===== src/rtl/pmem_arbiter.sv =====
// pmem_arbiter: shares the single-port, synchronous-read program memory between the fetch
// stage and a loader/debug port. Fetch owns PMEM by default. The loader gets bursts of at
// most MAX_HOLD consecutive accesses, and each burst is followed by one forced fetch cycle.
// Fetch is stalled for the cycle after every cycle in which the loader owned PMEM, so that
// fetch replays its held instruction.
//
// Ports:
//   clock, reset    rising-edge clock; asynchronous active-high reset
//   in_fe_addr      fetch address            out_fe_instr   instruction to fetch
//   out_fe_stall    registered stall to fetch
//   in_ld_req/we    loader request / write   in_ld_addr     loader address
//   in_ld_wdata     loader write data        out_ld_gnt     access accepted (combinational)
//   out_ld_rvalid   registered read valid    out_ld_rdata   loader read data
//   out_mem_addr/we/wdata  PMEM request      in_mem_rdata   PMEM read data (1-cycle latency)
module pmem_arbiter #(
  parameter int unsigned PC_WIDTH   = 12,
  parameter int unsigned PMEM_WIDTH = 16,
  parameter int unsigned MAX_HOLD   = 4
) (
  input  logic                  clock,
  input  logic                  reset,
  input  logic [PC_WIDTH-1:0]   in_fe_addr,
  output logic [PMEM_WIDTH-1:0] out_fe_instr,
  output logic                  out_fe_stall,
  input  logic                  in_ld_req,
  input  logic                  in_ld_we,
  input  logic [PC_WIDTH-1:0]   in_ld_addr,
  input  logic [PMEM_WIDTH-1:0] in_ld_wdata,
  output logic                  out_ld_gnt,
  output logic                  out_ld_rvalid,
  output logic [PMEM_WIDTH-1:0] out_ld_rdata,
  output logic [PC_WIDTH-1:0]   out_mem_addr,
  output logic                  out_mem_we,
  output logic [PMEM_WIDTH-1:0] out_mem_wdata,
  input  logic [PMEM_WIDTH-1:0] in_mem_rdata
);

  // hold_cnt only has to reach MAX_HOLD-1
  localparam int unsigned CntW = (MAX_HOLD > 1) ? $clog2(MAX_HOLD) : 1;
  localparam logic [CntW-1:0] HoldLast = CntW'(MAX_HOLD - 1);

  typedef enum logic [1:0] {
    StFe,
    StLd,
    StYld
  } state_e;

  state_e          state_q, state_d;
  logic [CntW-1:0] hold_cnt_q, hold_cnt_d;
  logic            stall_q, stall_d;
  logic            rvalid_q, rvalid_d;

  always_comb begin
    state_d       = state_q;
    hold_cnt_d    = hold_cnt_q;
    out_mem_addr  = in_fe_addr;
    out_mem_we    = 1'b0;
    // Write data is only qualified by out_mem_we, so it can follow the loader unconditionally
    out_mem_wdata = in_ld_wdata;
    out_ld_gnt    = 1'b0;

    unique case (state_q)
      StFe: begin
        if (in_ld_req) begin
          state_d = StLd;
        end
      end
      StLd: begin
        if (in_ld_req) begin
          out_ld_gnt   = 1'b1;
          out_mem_addr = in_ld_addr;
          out_mem_we   = in_ld_we;
          if (hold_cnt_q == HoldLast) begin
            // Burst exhausted: hand one cycle back to fetch
            state_d    = StYld;
            hold_cnt_d = '0;
          end else begin
            hold_cnt_d = hold_cnt_q + CntW'(1);
          end
        end else begin
          state_d    = StFe;
          hold_cnt_d = '0;
        end
      end
      StYld: begin
        hold_cnt_d = '0;
        state_d    = in_ld_req ? StLd : StFe;
      end
      default: begin
        state_d    = StFe;
        hold_cnt_d = '0;
      end
    endcase

    // Fetch must replay whatever it saw while the loader held the memory
    stall_d  = out_ld_gnt;
    rvalid_d = out_ld_gnt & ~in_ld_we;
  end

  always_ff @(posedge clock or posedge reset) begin
    if (reset) begin
      state_q    <= StFe;
      hold_cnt_q <= '0;
      stall_q    <= 1'b0;
      rvalid_q   <= 1'b0;
    end else begin
      state_q    <= state_d;
      hold_cnt_q <= hold_cnt_d;
      stall_q    <= stall_d;
      rvalid_q   <= rvalid_d;
    end
  end

  assign out_fe_stall  = stall_q;
  assign out_ld_rvalid = rvalid_q;
  assign out_fe_instr  = in_mem_rdata;
  assign out_ld_rdata  = in_mem_rdata;

endmodule

===== config.mk =====
export PLATFORM = asap7
export DESIGN_NAME = pmem_arbiter
export DESIGN_NICKNAME = d
export VERILOG_FILES = /design/src/rtl/pmem_arbiter.sv
export SDC_FILE = /design/constraint.sdc
export NUM_CORES = 1
export LEC_CHECK = 0
export BUFFER_PORTS_ARGS = -buffer_cell BUFx2_ASAP7_75t_R
export CAP_MARGIN = 10
export CORE_ASPECT_RATIO = 1.75
export CORE_UTILIZATION = 33
export CORNER = BC
export CTS_CLUSTER_SIZE = 25
export DETAILED_ROUTE_END_ITERATION = 12
export GPL_ROUTABILITY_DRIVEN = 0
export PLACE_DENSITY = 0.85
export SKIP_LAST_GASP = 1
export SYNTH_ARGS = -nofsm -noshare
export SYNTH_HDL_FRONTEND = slang
export SYNTH_SLANG_ARGS = --single-unit

===== constraint.sdc =====
# times in ps, capacitances in fF
create_clock -name clock -period 400 [get_ports clock]
set_input_delay 20 -clock clock [delete_from_list [all_inputs] [get_ports clock]]
set_output_delay 20 -clock clock [all_outputs]
set_load 2 [all_outputs]

# Word-level counts from Yosys, hierarchy flattened
# Index checks and enable logic that the tools add are counted.
[totals]
in_bits = 60
regBits = 6
[classes]
eq_ne = 5
n_reduce_logical = 2
n_bitwise = 2
mux = 14
add_sub_neg = 1
[ops]
columns = ["op", "n"]
rows = [
  ["$mux 12", 2],
  ["$mux 2", 5],
  ["$pmux 2 s3", 1],
  ["$mux 1", 5],
  ["$eq 2x2->1 const B", 2],
  ["$pmux 2 s2", 1],
  ["$ne 3x3->1 const B", 1],
  ["$add 2x1->2 const B", 1],
  ["$eq 2x1->1 const B", 1],
  ["$logic_not 2->1", 1],
  ["$ne 2x2->1 const B", 1],
  ["$reduce_and 2->1", 1],
  ["$and 1x1->1", 1],
  ["$not 1->1", 1],
]

# Depth between registers and ports, before layout
# Gate-level depths: netlist of run 1.
[logic_depth]
ltp_word = 4
mapped_depth = 4

# Worst setup path before layout of run 1
# No wires, ideal clock.
[synth_path]
kind = "register to output"
from = "reg state_q[0]"
to = "out out_mem_addr[3]"
slack_ps = 252.2
arrival_time_ps = 127.8
path_buffers = 1
path_stages_with_launch = 5
cell_sequence = "DFFASRHQNx1 > INVx2 > BUFx2 > AND4x1 > AO21x1"
[synth_via]
elab_chain_cells = 2
[synth_rtl]
columns = ["item", "line_no", "rtl"]
rows = [
  ["start: declaration", "48", "state_e state_q, state_d;"],
  ["start signal: assignment", "102", "state_q <= StFe;"],
  ["start signal: assignment", "107", "state_q <= state_d;"],
  ["$eq 2x1->1", "62", "unique case (state_q)"],
  ["$mux 12", "62", ""],
  ["end: declaration", "32", "output logic [PC_WIDTH-1:0] out_mem_addr,"],
]
# No other way between the ends.

# Worst setup path after layout of run 1
[layout_path]
from = "reg state_q[1]"
to = "out out_mem_we"
[layout_via]
elab_chain_cells = 2
[layout_rtl]
columns = ["item", "line_no", "rtl"]
rows = [
  ["$eq 2x1->1", "62", ""],
  ["$mux 1", "62", ""],
  ["end: declaration", "33", "output logic out_mem_we,"],
]
# No other way between the ends.

==> results_dict.tcl, run 1 <==
set metrics [dict create \
    critPathRequiredTime_ps 380 \
    slew_headroom_pct 74.1 \
    rsz0062_at_grt "no" \
    path_clk_slew_ps 9 \
    ys_seq_elements 6 \
    final_nets 168 \
    die_x_um 6.20 \
    synthCells 106 \
    m2_length_um 61 \
    synth.area.top_cells "BUFx2 36%, DFFASRHQNx1 22%, AND4x1 13%, AO21x1 11%, INVx1 3.0%" \
    finalSetupViolations 0 \
    period_minus_slack_ps 225 \
    status "finished clean" \
    die_area_um2 58.0 \
    slew_violations 0 \
    synth_largest_area_cell "BUFx2" \
    hold_violations 0 \
    route.antenna.remaining_nets 0 \
    ff2ff_setup_slack_ps 240 \
    final_cell_mix "47 x BUFx2, 13 x AND4x1, 13 x AO21x1, 7 x INVx1" \
    finClkSkew_ps 1.38 \
    drc 0 \
    worst-path-max-fanout 16 \
    ys.warnings.count 1 \
    grt_pass1_vias 807 \
    syn_to_final_growth_pct 12.7 \
    grt_usage_pct 4.86 \
    worst_r2r_path_depth 3 \
    num_antenna_cells 0 \
    design.core.area_um2 29.2 \
    setup.worst_path.start "state_q[1]$_DFFE_PP0P_" \
    ir_drop_v 0.00134 \
    pin_count 124 \
    max-cap-violations 0 \
    grt_pass1_wl_um 348 \
    rr_endpoint "out_fe_stall$_DFF_PP0_" \
    drive_gt1_share_pct 52.8 \
    grt_max_degree 18 \
    r2r-start "state_q[1]$_DFFE_PP0P_" \
    cellLeakagePower_nw 5.25 \
    drt_first_iter_violations 10 \
    worstSetupEndpointType "primary output" \
    hold_path.class "input pin to register" \
    routed-wl-m4_um 53 \
    period_share_pct 56.2 \
    viasPerCell 4.91 \
    worst_pin_slew_ps 82.8 \
    power.total_mw 0.0662 \
    clockRootBuffer "BUFx2" \
    clk_path_buf_depth 2 \
    power_density_nw_per_um2 5760 \
    yosys.cell_types.count 14 \
    clkSinkCount 6 \
    final-instance-count-excl-fill 158 \
    crit_end "out_mem_we" \
    cp-start-kind "register" \
    rows 26 \
    wl_m3_um 88 \
    port-buffer-count 43 \
    dr.pass1.iters 2 \
    layout_commonest_cell "BUFx2" \
    insertion_delay_ps 26 \
    start_util_pct 35.0 \
    via_count 776 \
    gr-total-overflow 0 \
    synth.avg_cell_area_um2 0.0963 \
    place_inst 154 \
    die_h_um 9.36 \
    n_fill_cell 169 \
    wl_um 222 \
    fmax_mhz 4450 \
    wire_per_inst_um 1.41 \
    synth_area_um2 10.2 \
    ys_seq_area_share_pct 22.3 \
    holdWs_ps 2.52 \
    numCtsBuffers 3 \
    postCtsResizedCells 0 \
    arrival_ps 205 \
    dp_hpwl_um 190 \
    cts_tree "built" \
    critPathKind "register to primary output" \
    tns_ps 0 \
    yosysTopAreaCellShare_pct 36.4 \
    cts_max_level 1 \
]
[report_power, final]
part / internal [mW] / leakage (nW) / switching [mW]
Clock: 0.00994 / 0.130 / 0.00771
Combinational: 0.0160 / 4.47 / 0.0130
Sequential: 0.0176 / 0.650 / 0.00201
Total: 0.0435 / 5.25 / 0.0227
[how the worst min path moves through the flow]
stage | from | endpoint | cells after the start
detailed placement | reset | out_fe_stall$_DFF_PP0_ | 2
global placement | reset | out_fe_stall$_DFF_PP0_ | 2
CTS | in_ld_we | out_ld_rvalid$_DFF_PP0_ | 2
finish | in_ld_we | out_ld_rvalid$_DFF_PP0_ | 2
global route | in_ld_we | out_ld_rvalid$_DFF_PP0_ | 2
floorplan | in_ld_we | out_ld_rvalid$_DFF_PP0_ | 1
[through the flow]
stage	utilization (%)	worst slack, ps	instance area, um^2
5_1_grt	39.4	166	11.5
3_5_place_dp	38.4	204	11.2
4_1_cts	39.4	175	11.5
2_1_floorplan	-	252	10.4
3_3_place_gp	38.4	208	11.2
6_report	39.4	175	11.5
[layout make-up]
| type | count | area, um^2 | area share [%] |
|---|---|---|---|
| Sequential cell | 6 | 2.27 | 19.8 |
| Clock buffer | 3 | 0.219 | 1.90 |
| Tap cell | 52 | 1.52 | 13.2 |
| Multi-Input combinational cell | 38 | 3.60 | 31.3 |
| Timing Repair Buffer | 44 | 3.21 | 27.9 |
| Inverter | 9 | 0.423 | 3.68 |
| Tie cell | 6 | 0.262 | 2.28 |
[timing repair]
action / 4_1_cts / 5_1_grt
hold buffers: 1 / 0
endpoints found under the hold margin: 3 / 0
setup buffers: 0 / 0
[metal layers]
metal	track usage, %	vias up	share of wire, %
M2	7.57	338	27
M4	4.34	60	24
M3	8.57	69	40
M5	3.54	12	7.7
M7	0	-	0
M1	-	297	-
M6	0.503	0	0.45
[sequential cells by signal, indices dropped and copies added (netlist names)]
signal and count:
hold_cnt_q 2, out_fe_stall 1, out_ld_rvalid 1, state_q 2
[synthesized netlist by cell type]
library cell,n
AND2x2,2
AND3x1,2
AND4x1,13
AO21x1,13
BUFx2,51
BUFx6f,1
DFFASRHQNx1,6
INVx1,7
INVx2,2
NOR2x1,3
OA211x2,1
OA21x2,3
OR3x2,1
TIEHIx1,1
[worst max-delay path, stage by stage (launching register included)]
cell and delay [ps]:
DFFASRHQNx1 75, INVx2 12, OR3x2 40, INVx1 17, AND2x2 17, BUFx2 14
[cells by family after synthesis]
logic type	synth area share (%)
flops	22.3
simple gates	20.0
other cells	0.429
buf+inv	42.0
compound gates	15.3
(Power assumes the default switching activity.)
==> run 2, diff against run 1 <==
--- a/config.mk
+++ b/config.mk
@@ -5,15 +5,16 @@
 export SDC_FILE = /design/constraint.sdc
 export NUM_CORES = 1
 export LEC_CHECK = 0
+export ABC_AREA = 1
 export BUFFER_PORTS_ARGS = -buffer_cell BUFx2_ASAP7_75t_R
 export CAP_MARGIN = 10
 export CORE_ASPECT_RATIO = 1.75
-export CORE_UTILIZATION = 33
+export CORE_UTILIZATION = 29
 export CORNER = BC
 export CTS_CLUSTER_SIZE = 25
 export DETAILED_ROUTE_END_ITERATION = 12
 export GPL_ROUTABILITY_DRIVEN = 0
-export PLACE_DENSITY = 0.85
+export PLACE_DENSITY = 0.77
 export SKIP_LAST_GASP = 1
 export SYNTH_ARGS = -nofsm -noshare
 export SYNTH_HDL_FRONTEND = slang
==> constraint.sdc (replaced) <==
# times in ps, capacitances in fF
create_clock -name clock -period 180 [get_ports clock]
set_input_delay 9 -clock clock [delete_from_list [all_inputs] [get_ports clock]]
set_output_delay 9 -clock clock [all_outputs]
set_load 2 [all_outputs]
==> results_dict.tcl, run 2 <==
set metrics [dict create \
    yosys.cell_types.count 15 \
    slew_violations 0 \
    final_cell_mix "49 x BUFx2, 18 x INVx1, 16 x NAND2x1, 12 x OAI21x1" \
    drt_first_iter_violations 0 \
    period_share_pct 97.4 \
    drc 0 \
    hold_path.class "input pin to async pin" \
    rsz0062_at_grt "yes" \
    grtUsagem3_pct 5.91 \
    die_area_um2 67.2 \
    synth.area.top_cells "BUFx2 32%, DFFASRHQNx1 21%, NAND2x1 13%, OAI21x1 13%, INVx1 7.2%" \
    viasPerCell 4.28 \
    path_clk_slew_ps 9 \
    arrival_ps 166 \
    reg_top3 "hold_cnt_q: 2 flops, state_q: 2 flops" \
    insertion_delay_ps 26 \
    use_m2_pct 4.61 \
    grtUsagem4_pct 3.73 \
    path_delay_family "flip-flops" \
    critPathRequiredTime_ps 171 \
    fin_util_pct 35.9 \
    dp_hpwl_um 167 \
    grt_pass1_wl_um 296 \
    design.core.area_um2 35.9 \
    busiest_layer "M3" \
    grt_usage_pct 3.56 \
    cts_tree "built" \
    power.total_mw 0.255 \
    wl_um 183 \
    status "finished clean" \
    num_antenna_cells 0 \
    worst-path-max-fanout 12 \
    slew_headroom_pct 87.8 \
    drive_gt1_share_pct 47.5 \
    via_count 761 \
    period_minus_slack_ps 175 \
    gr-total-overflow 0 \
    hold_violations 0 \
    ir_drop_v 0.00353 \
    rows 29 \
    slowest_delay_ps 49 \
    max-cap-violations 0 \
    ys.warnings.count 1 \
    synth.avg_cell_area_um2 0.0958 \
    layout_commonest_cell "BUFx2" \
    clockRootBuffer "BUFx2" \
    ys_seq_area_share_pct 20.8 \
    critPathKind "register to primary output" \
    synthArstFlopShare_pct 100 \
    finalSetupViolations 0 \
    syn_to_final_growth_pct 18.2 \
    final_nets 182 \
    port-buffer-count 43 \
    yosysTopAreaCellShare_pct 32.0 \
    cp-start-kind "register" \
    synthCells 114 \
    tns_ps 0 \
    wire_per_inst_um 1.03 \
    finClkSkew_ps 0.999 \
    synth-main-ff-cell "DFFASRHQNx1" \
    grt_pass1_vias 784 \
    numCtsBuffers 3 \
    die_x_um 6.64 \
    grt_max_degree 13 \
    power_density_nw_per_um2 19800 \
    dr.pass1.iters 1 \
    timing.final.ws_setup_ps 4.66 \
    cts_max_level 1 \
    clk_path_buf_depth 2 \
    cellLeakagePower_nw 6.13 \
    cp_slowest_cell "DFFASRHQNx1" \
    die_h_um 10.1 \
    synth_largest_area_cell "BUFx2" \
    route.antenna.remaining_nets 0 \
    worstSetupEndpointType "primary output" \
    synth_area_um2 10.9 \
    fmax_mhz 5700 \
    worst_pin_slew_ps 39.0 \
    final_area_um2 12.9 \
    start_util_pct 30.4 \
    ys_seq_elements 6 \
    synth_common_cells "48 x BUFx2, 18 x INVx1, 16 x NAND2x1, 12 x OAI21x1, 6 x DFFASRHQNx1" \
    ff2ff_setup_slack_ps 53 \
    placed_area_um2 12.4 \
    path_cells "NAND2x2 -> NOR2x2 -> BUFx6f -> NAND2x1 -> OAI21x1 -> BUFx2" \
    critPathBufInv 2 \
    synthMostInstantiatedCell "BUFx2" \
    clkSinkCount 6 \
    pin_count 124 \
    pre_cts_ws_ps 31.5 \
]
==> run 2: final timing paths <==
check | from | end | cells after the start
setup / recovery | state_q[1]$_DFFE_PP0P_ | out_mem_addr[6] | 6
hold / removal | reset | out_ld_rvalid$_DFF_PP0_ | 3
setup reg to reg | state_q[0]$_DFFE_PP0P_ | state_q[1]$_DFFE_PP0P_ | 3
hold reg to reg | hold_cnt_q[1]$_DFFE_PP0N_ | hold_cnt_q[1]$_DFFE_PP0N_ | 3
max in group asynchronous | reset | state_q[0]$_DFFE_PP0P_ | 3
min in group clock | in_ld_we | out_ld_rvalid$_DFF_PP0_ | 4
==> run 2: logic make-up after synthesis <==
| group | synth area share (%) |
|---|---|
| buf+inv | 43.0 |
| flops | 20.8 |
| simple gates | 20.0 |
| other cells | 0.401 |
| compound gates | 15.8 |
==> run 2: metrics by stage <==
stage	hold WS [ps]	std cells
finish	0.459	178
global route	2.92	178
CTS	0.607	178
detailed placement	17.7	172
global placement	17.7	172
floorplan	6.62	119
==> run 2: cell type report <==
type	instances	area (um^2)
clock buffers	3	0.219
fillers	209	23.0
inverters	18	0.787
multi-input cells	38	3.91
flip-flops and latches	6	2.27
well taps	58	1.69
tie cells	6	0.262
repair buffers	49	3.76
==> run 2: where the power goes <==
part | switching (mW) | internal [mW]
Combinational | 0.0833 | 0.0660
Sequential | 0.00974 | 0.0557
Clock | 0.0180 | 0.0221
Total | 0.111 | 0.144
==> run 2: per-layer routing <==
layer | routed length [um] | part of all wire [%] | vias to the layer above
M7 | 0 | 0 | -
M6 | 0 | 0 | 0
M5 | 29 | 16 | 8
M4 | 35 | 19 | 91
M3 | 73 | 40 | 52
M2 | 44 | 24 | 316
M1 | - | - | 294
==> run 2: worst min-delay path, stage by stage <==
cell,delay (ps)
BUFx2,10
BUFx2,12
INVx1,17
==> run 2: repair_timing <==
action                     CTS  global route
hold endpoints to repair     8             0
setup endpoints to repair    0             2
hold buffers                 3             0
resized for setup            0             1
setup buffers                0             0
==> run 3, diff against run 2 <==
--- a/config.mk
+++ b/config.mk
@@ -15,6 +15,7 @@
 export DETAILED_ROUTE_END_ITERATION = 12
 export GPL_ROUTABILITY_DRIVEN = 0
 export PLACE_DENSITY = 0.77
+export SETUP_SLACK_MARGIN = 20.0
 export SKIP_LAST_GASP = 1
 export SYNTH_ARGS = -nofsm -noshare
 export SYNTH_HDL_FRONTEND = slang
==> results_dict.tcl, run 3 (synthesis results as in run 2) <==
set metrics [dict create \
    status "finished clean" \
    cts_max_level 1 \
    viasPerCell 4.31 \
    drive_gt1_share_pct 54.0 \
    cp-start-kind "register" \
    via_count 785 \
    rsz0062_at_grt "yes" \
    design.core.area_um2 35.9 \
    insertion_delay_ps 26 \
    drt_first_iter_violations 6 \
    cellLeakagePower_nw 7.28 \
    numCtsBuffers 3 \
    path_delay_family "flip-flops" \
    critPathBufInv 2 \
    fmax_mhz 5940 \
    layout_commonest_cell "BUFx2" \
    pin_count 124 \
    grt_usage_pct 3.83 \
    final_nets 186 \
    grt_pass1_vias 822 \
    ir_drop_v 0.00400 \
    hold_path.class "input pin to async pin" \
    placed_area_um2 12.4 \
    gr-total-overflow 0 \
    final_cell_mix "44 x BUFx2, 18 x INVx1, 12 x OAI21x1, 10 x NAND2x1" \
    slew_headroom_pct 88.0 \
    power_density_nw_per_um2 19900 \
    max-cap-violations 0 \
    num_antenna_cells 0 \
    clk_path_buf_depth 2 \
    grt_pass1_wl_um 316 \
    slowest_delay_ps 49 \
    path_clk_slew_ps 9 \
    worstSetupEndpointType "primary output" \
    die_x_um 6.64 \
    critPathRequiredTime_ps 171 \
    slew_violations 0 \
    die_h_um 10.1 \
    dp_hpwl_um 167 \
    drc 0 \
    arrival_ps 159 \
    worst_pin_slew_ps 38.6 \
    tns_ps 0 \
    path_cells "NAND2x2 -> NOR2x2 -> BUFx6f -> NAND2x1 -> OAI21x1 -> BUFx2" \
    wire_per_inst_um 1.08 \
    cp_slowest_cell "DFFASRHQNx1" \
    hold_violations 0 \
    port-buffer-count 43 \
    syn_to_final_growth_pct 26.6 \
    critPathKind "register to primary output" \
    period_share_pct 93.6 \
    period_minus_slack_ps 168 \
    route.antenna.remaining_nets 0 \
    reg_top3 "hold_cnt_q: 2 flops, state_q: 2 flops" \
    rows 29 \
    finClkSkew_ps 0.968 \
    wl_um 196 \
    finalSetupViolations 0 \
    clockRootBuffer "BUFx2" \
    cts_tree "built" \
    die_area_um2 67.2 \
    clkSinkCount 6 \
    start_util_pct 30.4 \
    final_area_um2 13.8 \
    dr.pass1.iters 2 \
    worst-path-max-fanout 6 \
    grt_max_degree 7 \
]
run 3: final timing paths:
| kind | startpoint | to | slack, ps | cells past startpoint |
|---|---|---|---|---|
| max | state_q[1]$_DFFE_PP0P_ | out_mem_addr[6] | 12 | 6 |
| min | reset | out_ld_rvalid$_DFF_PP0_ | 0.4 | 3 |
| max reg2reg | state_q[1]$_DFFE_PP0P_ | state_q[1]$_DFFE_PP0P_ | 37 | 5 |
| min reg2reg | hold_cnt_q[1]$_DFFE_PP0N_ | hold_cnt_q[1]$_DFFE_PP0N_ | 49 | 3 |
| max in group asynchronous | reset | state_q[1]$_DFFE_PP0P_ | 170 | 3 |
| min in group clock | in_ld_we | out_ld_rvalid$_DFF_PP0_ | 11 | 4 |
run 3: routing by layer:
metal | global-route usage, % | wire length, um | vias up
M3 | 6.61 | 81 | 56
M7 | 0 | 0 | -
M1 | - | - | 302
M5 | 3.65 | 29 | 4
M2 | 5.07 | 46 | 332
M4 | 3.86 | 37 | 91
M6 | 0.205 | 0 | 0
run 3: per-stage QoR:
step	utilization [%]	setup slack [ps]	std cells	total power, mW	hold WS [ps]
floorplan	-	55.0	119	0.203	6.62
global placement	34.6	34.3	172	0.214	17.7
detailed placement	34.6	31.5	172	0.215	17.7
CTS	37.5	10.8	182	0.271	0.607
global route	38.5	3.97	182	0.287	2.92
finish	38.5	11.6	182	0.276	0.376
run 3: worst min-delay path, cell delays in order:
cell and delay [ps]:
BUFx2 10, BUFx2 12, INVx1 17
run 3: cell type report:
| cell class | instances | area [um^2] |
|---|---|---|
| fillers | 204 | 22.1 |
| multi-input cells | 38 | 4.32 |
| repair buffers | 53 | 4.27 |
| flip-flops and latches | 6 | 2.27 |
| well taps | 58 | 1.69 |
| inverters | 18 | 0.787 |
| tie cells | 6 | 0.262 |
| clock buffers | 3 | 0.219 |
run 3: repair_timing:
action | 4_1_cts | 5_1_grt
setup buffers | 2 | 0
resized for setup | 9 | 9
cloned | 2 | 0
setup endpoints to repair | 13 | 13
hold buffers | 3 | 0
pin swaps | 2 | 2
hold endpoints to repair | 8 | 0
run 3: power breakdown:
part | total (mW) | switching (mW) | internal [mW]
combinational | 0.170 | 0.0913 | 0.0788
sequential | 0.0655 | 0.00970 | 0.0558
clock | 0.0400 | 0.0179 | 0.0221
total | 0.276 | 0.119 | 0.157
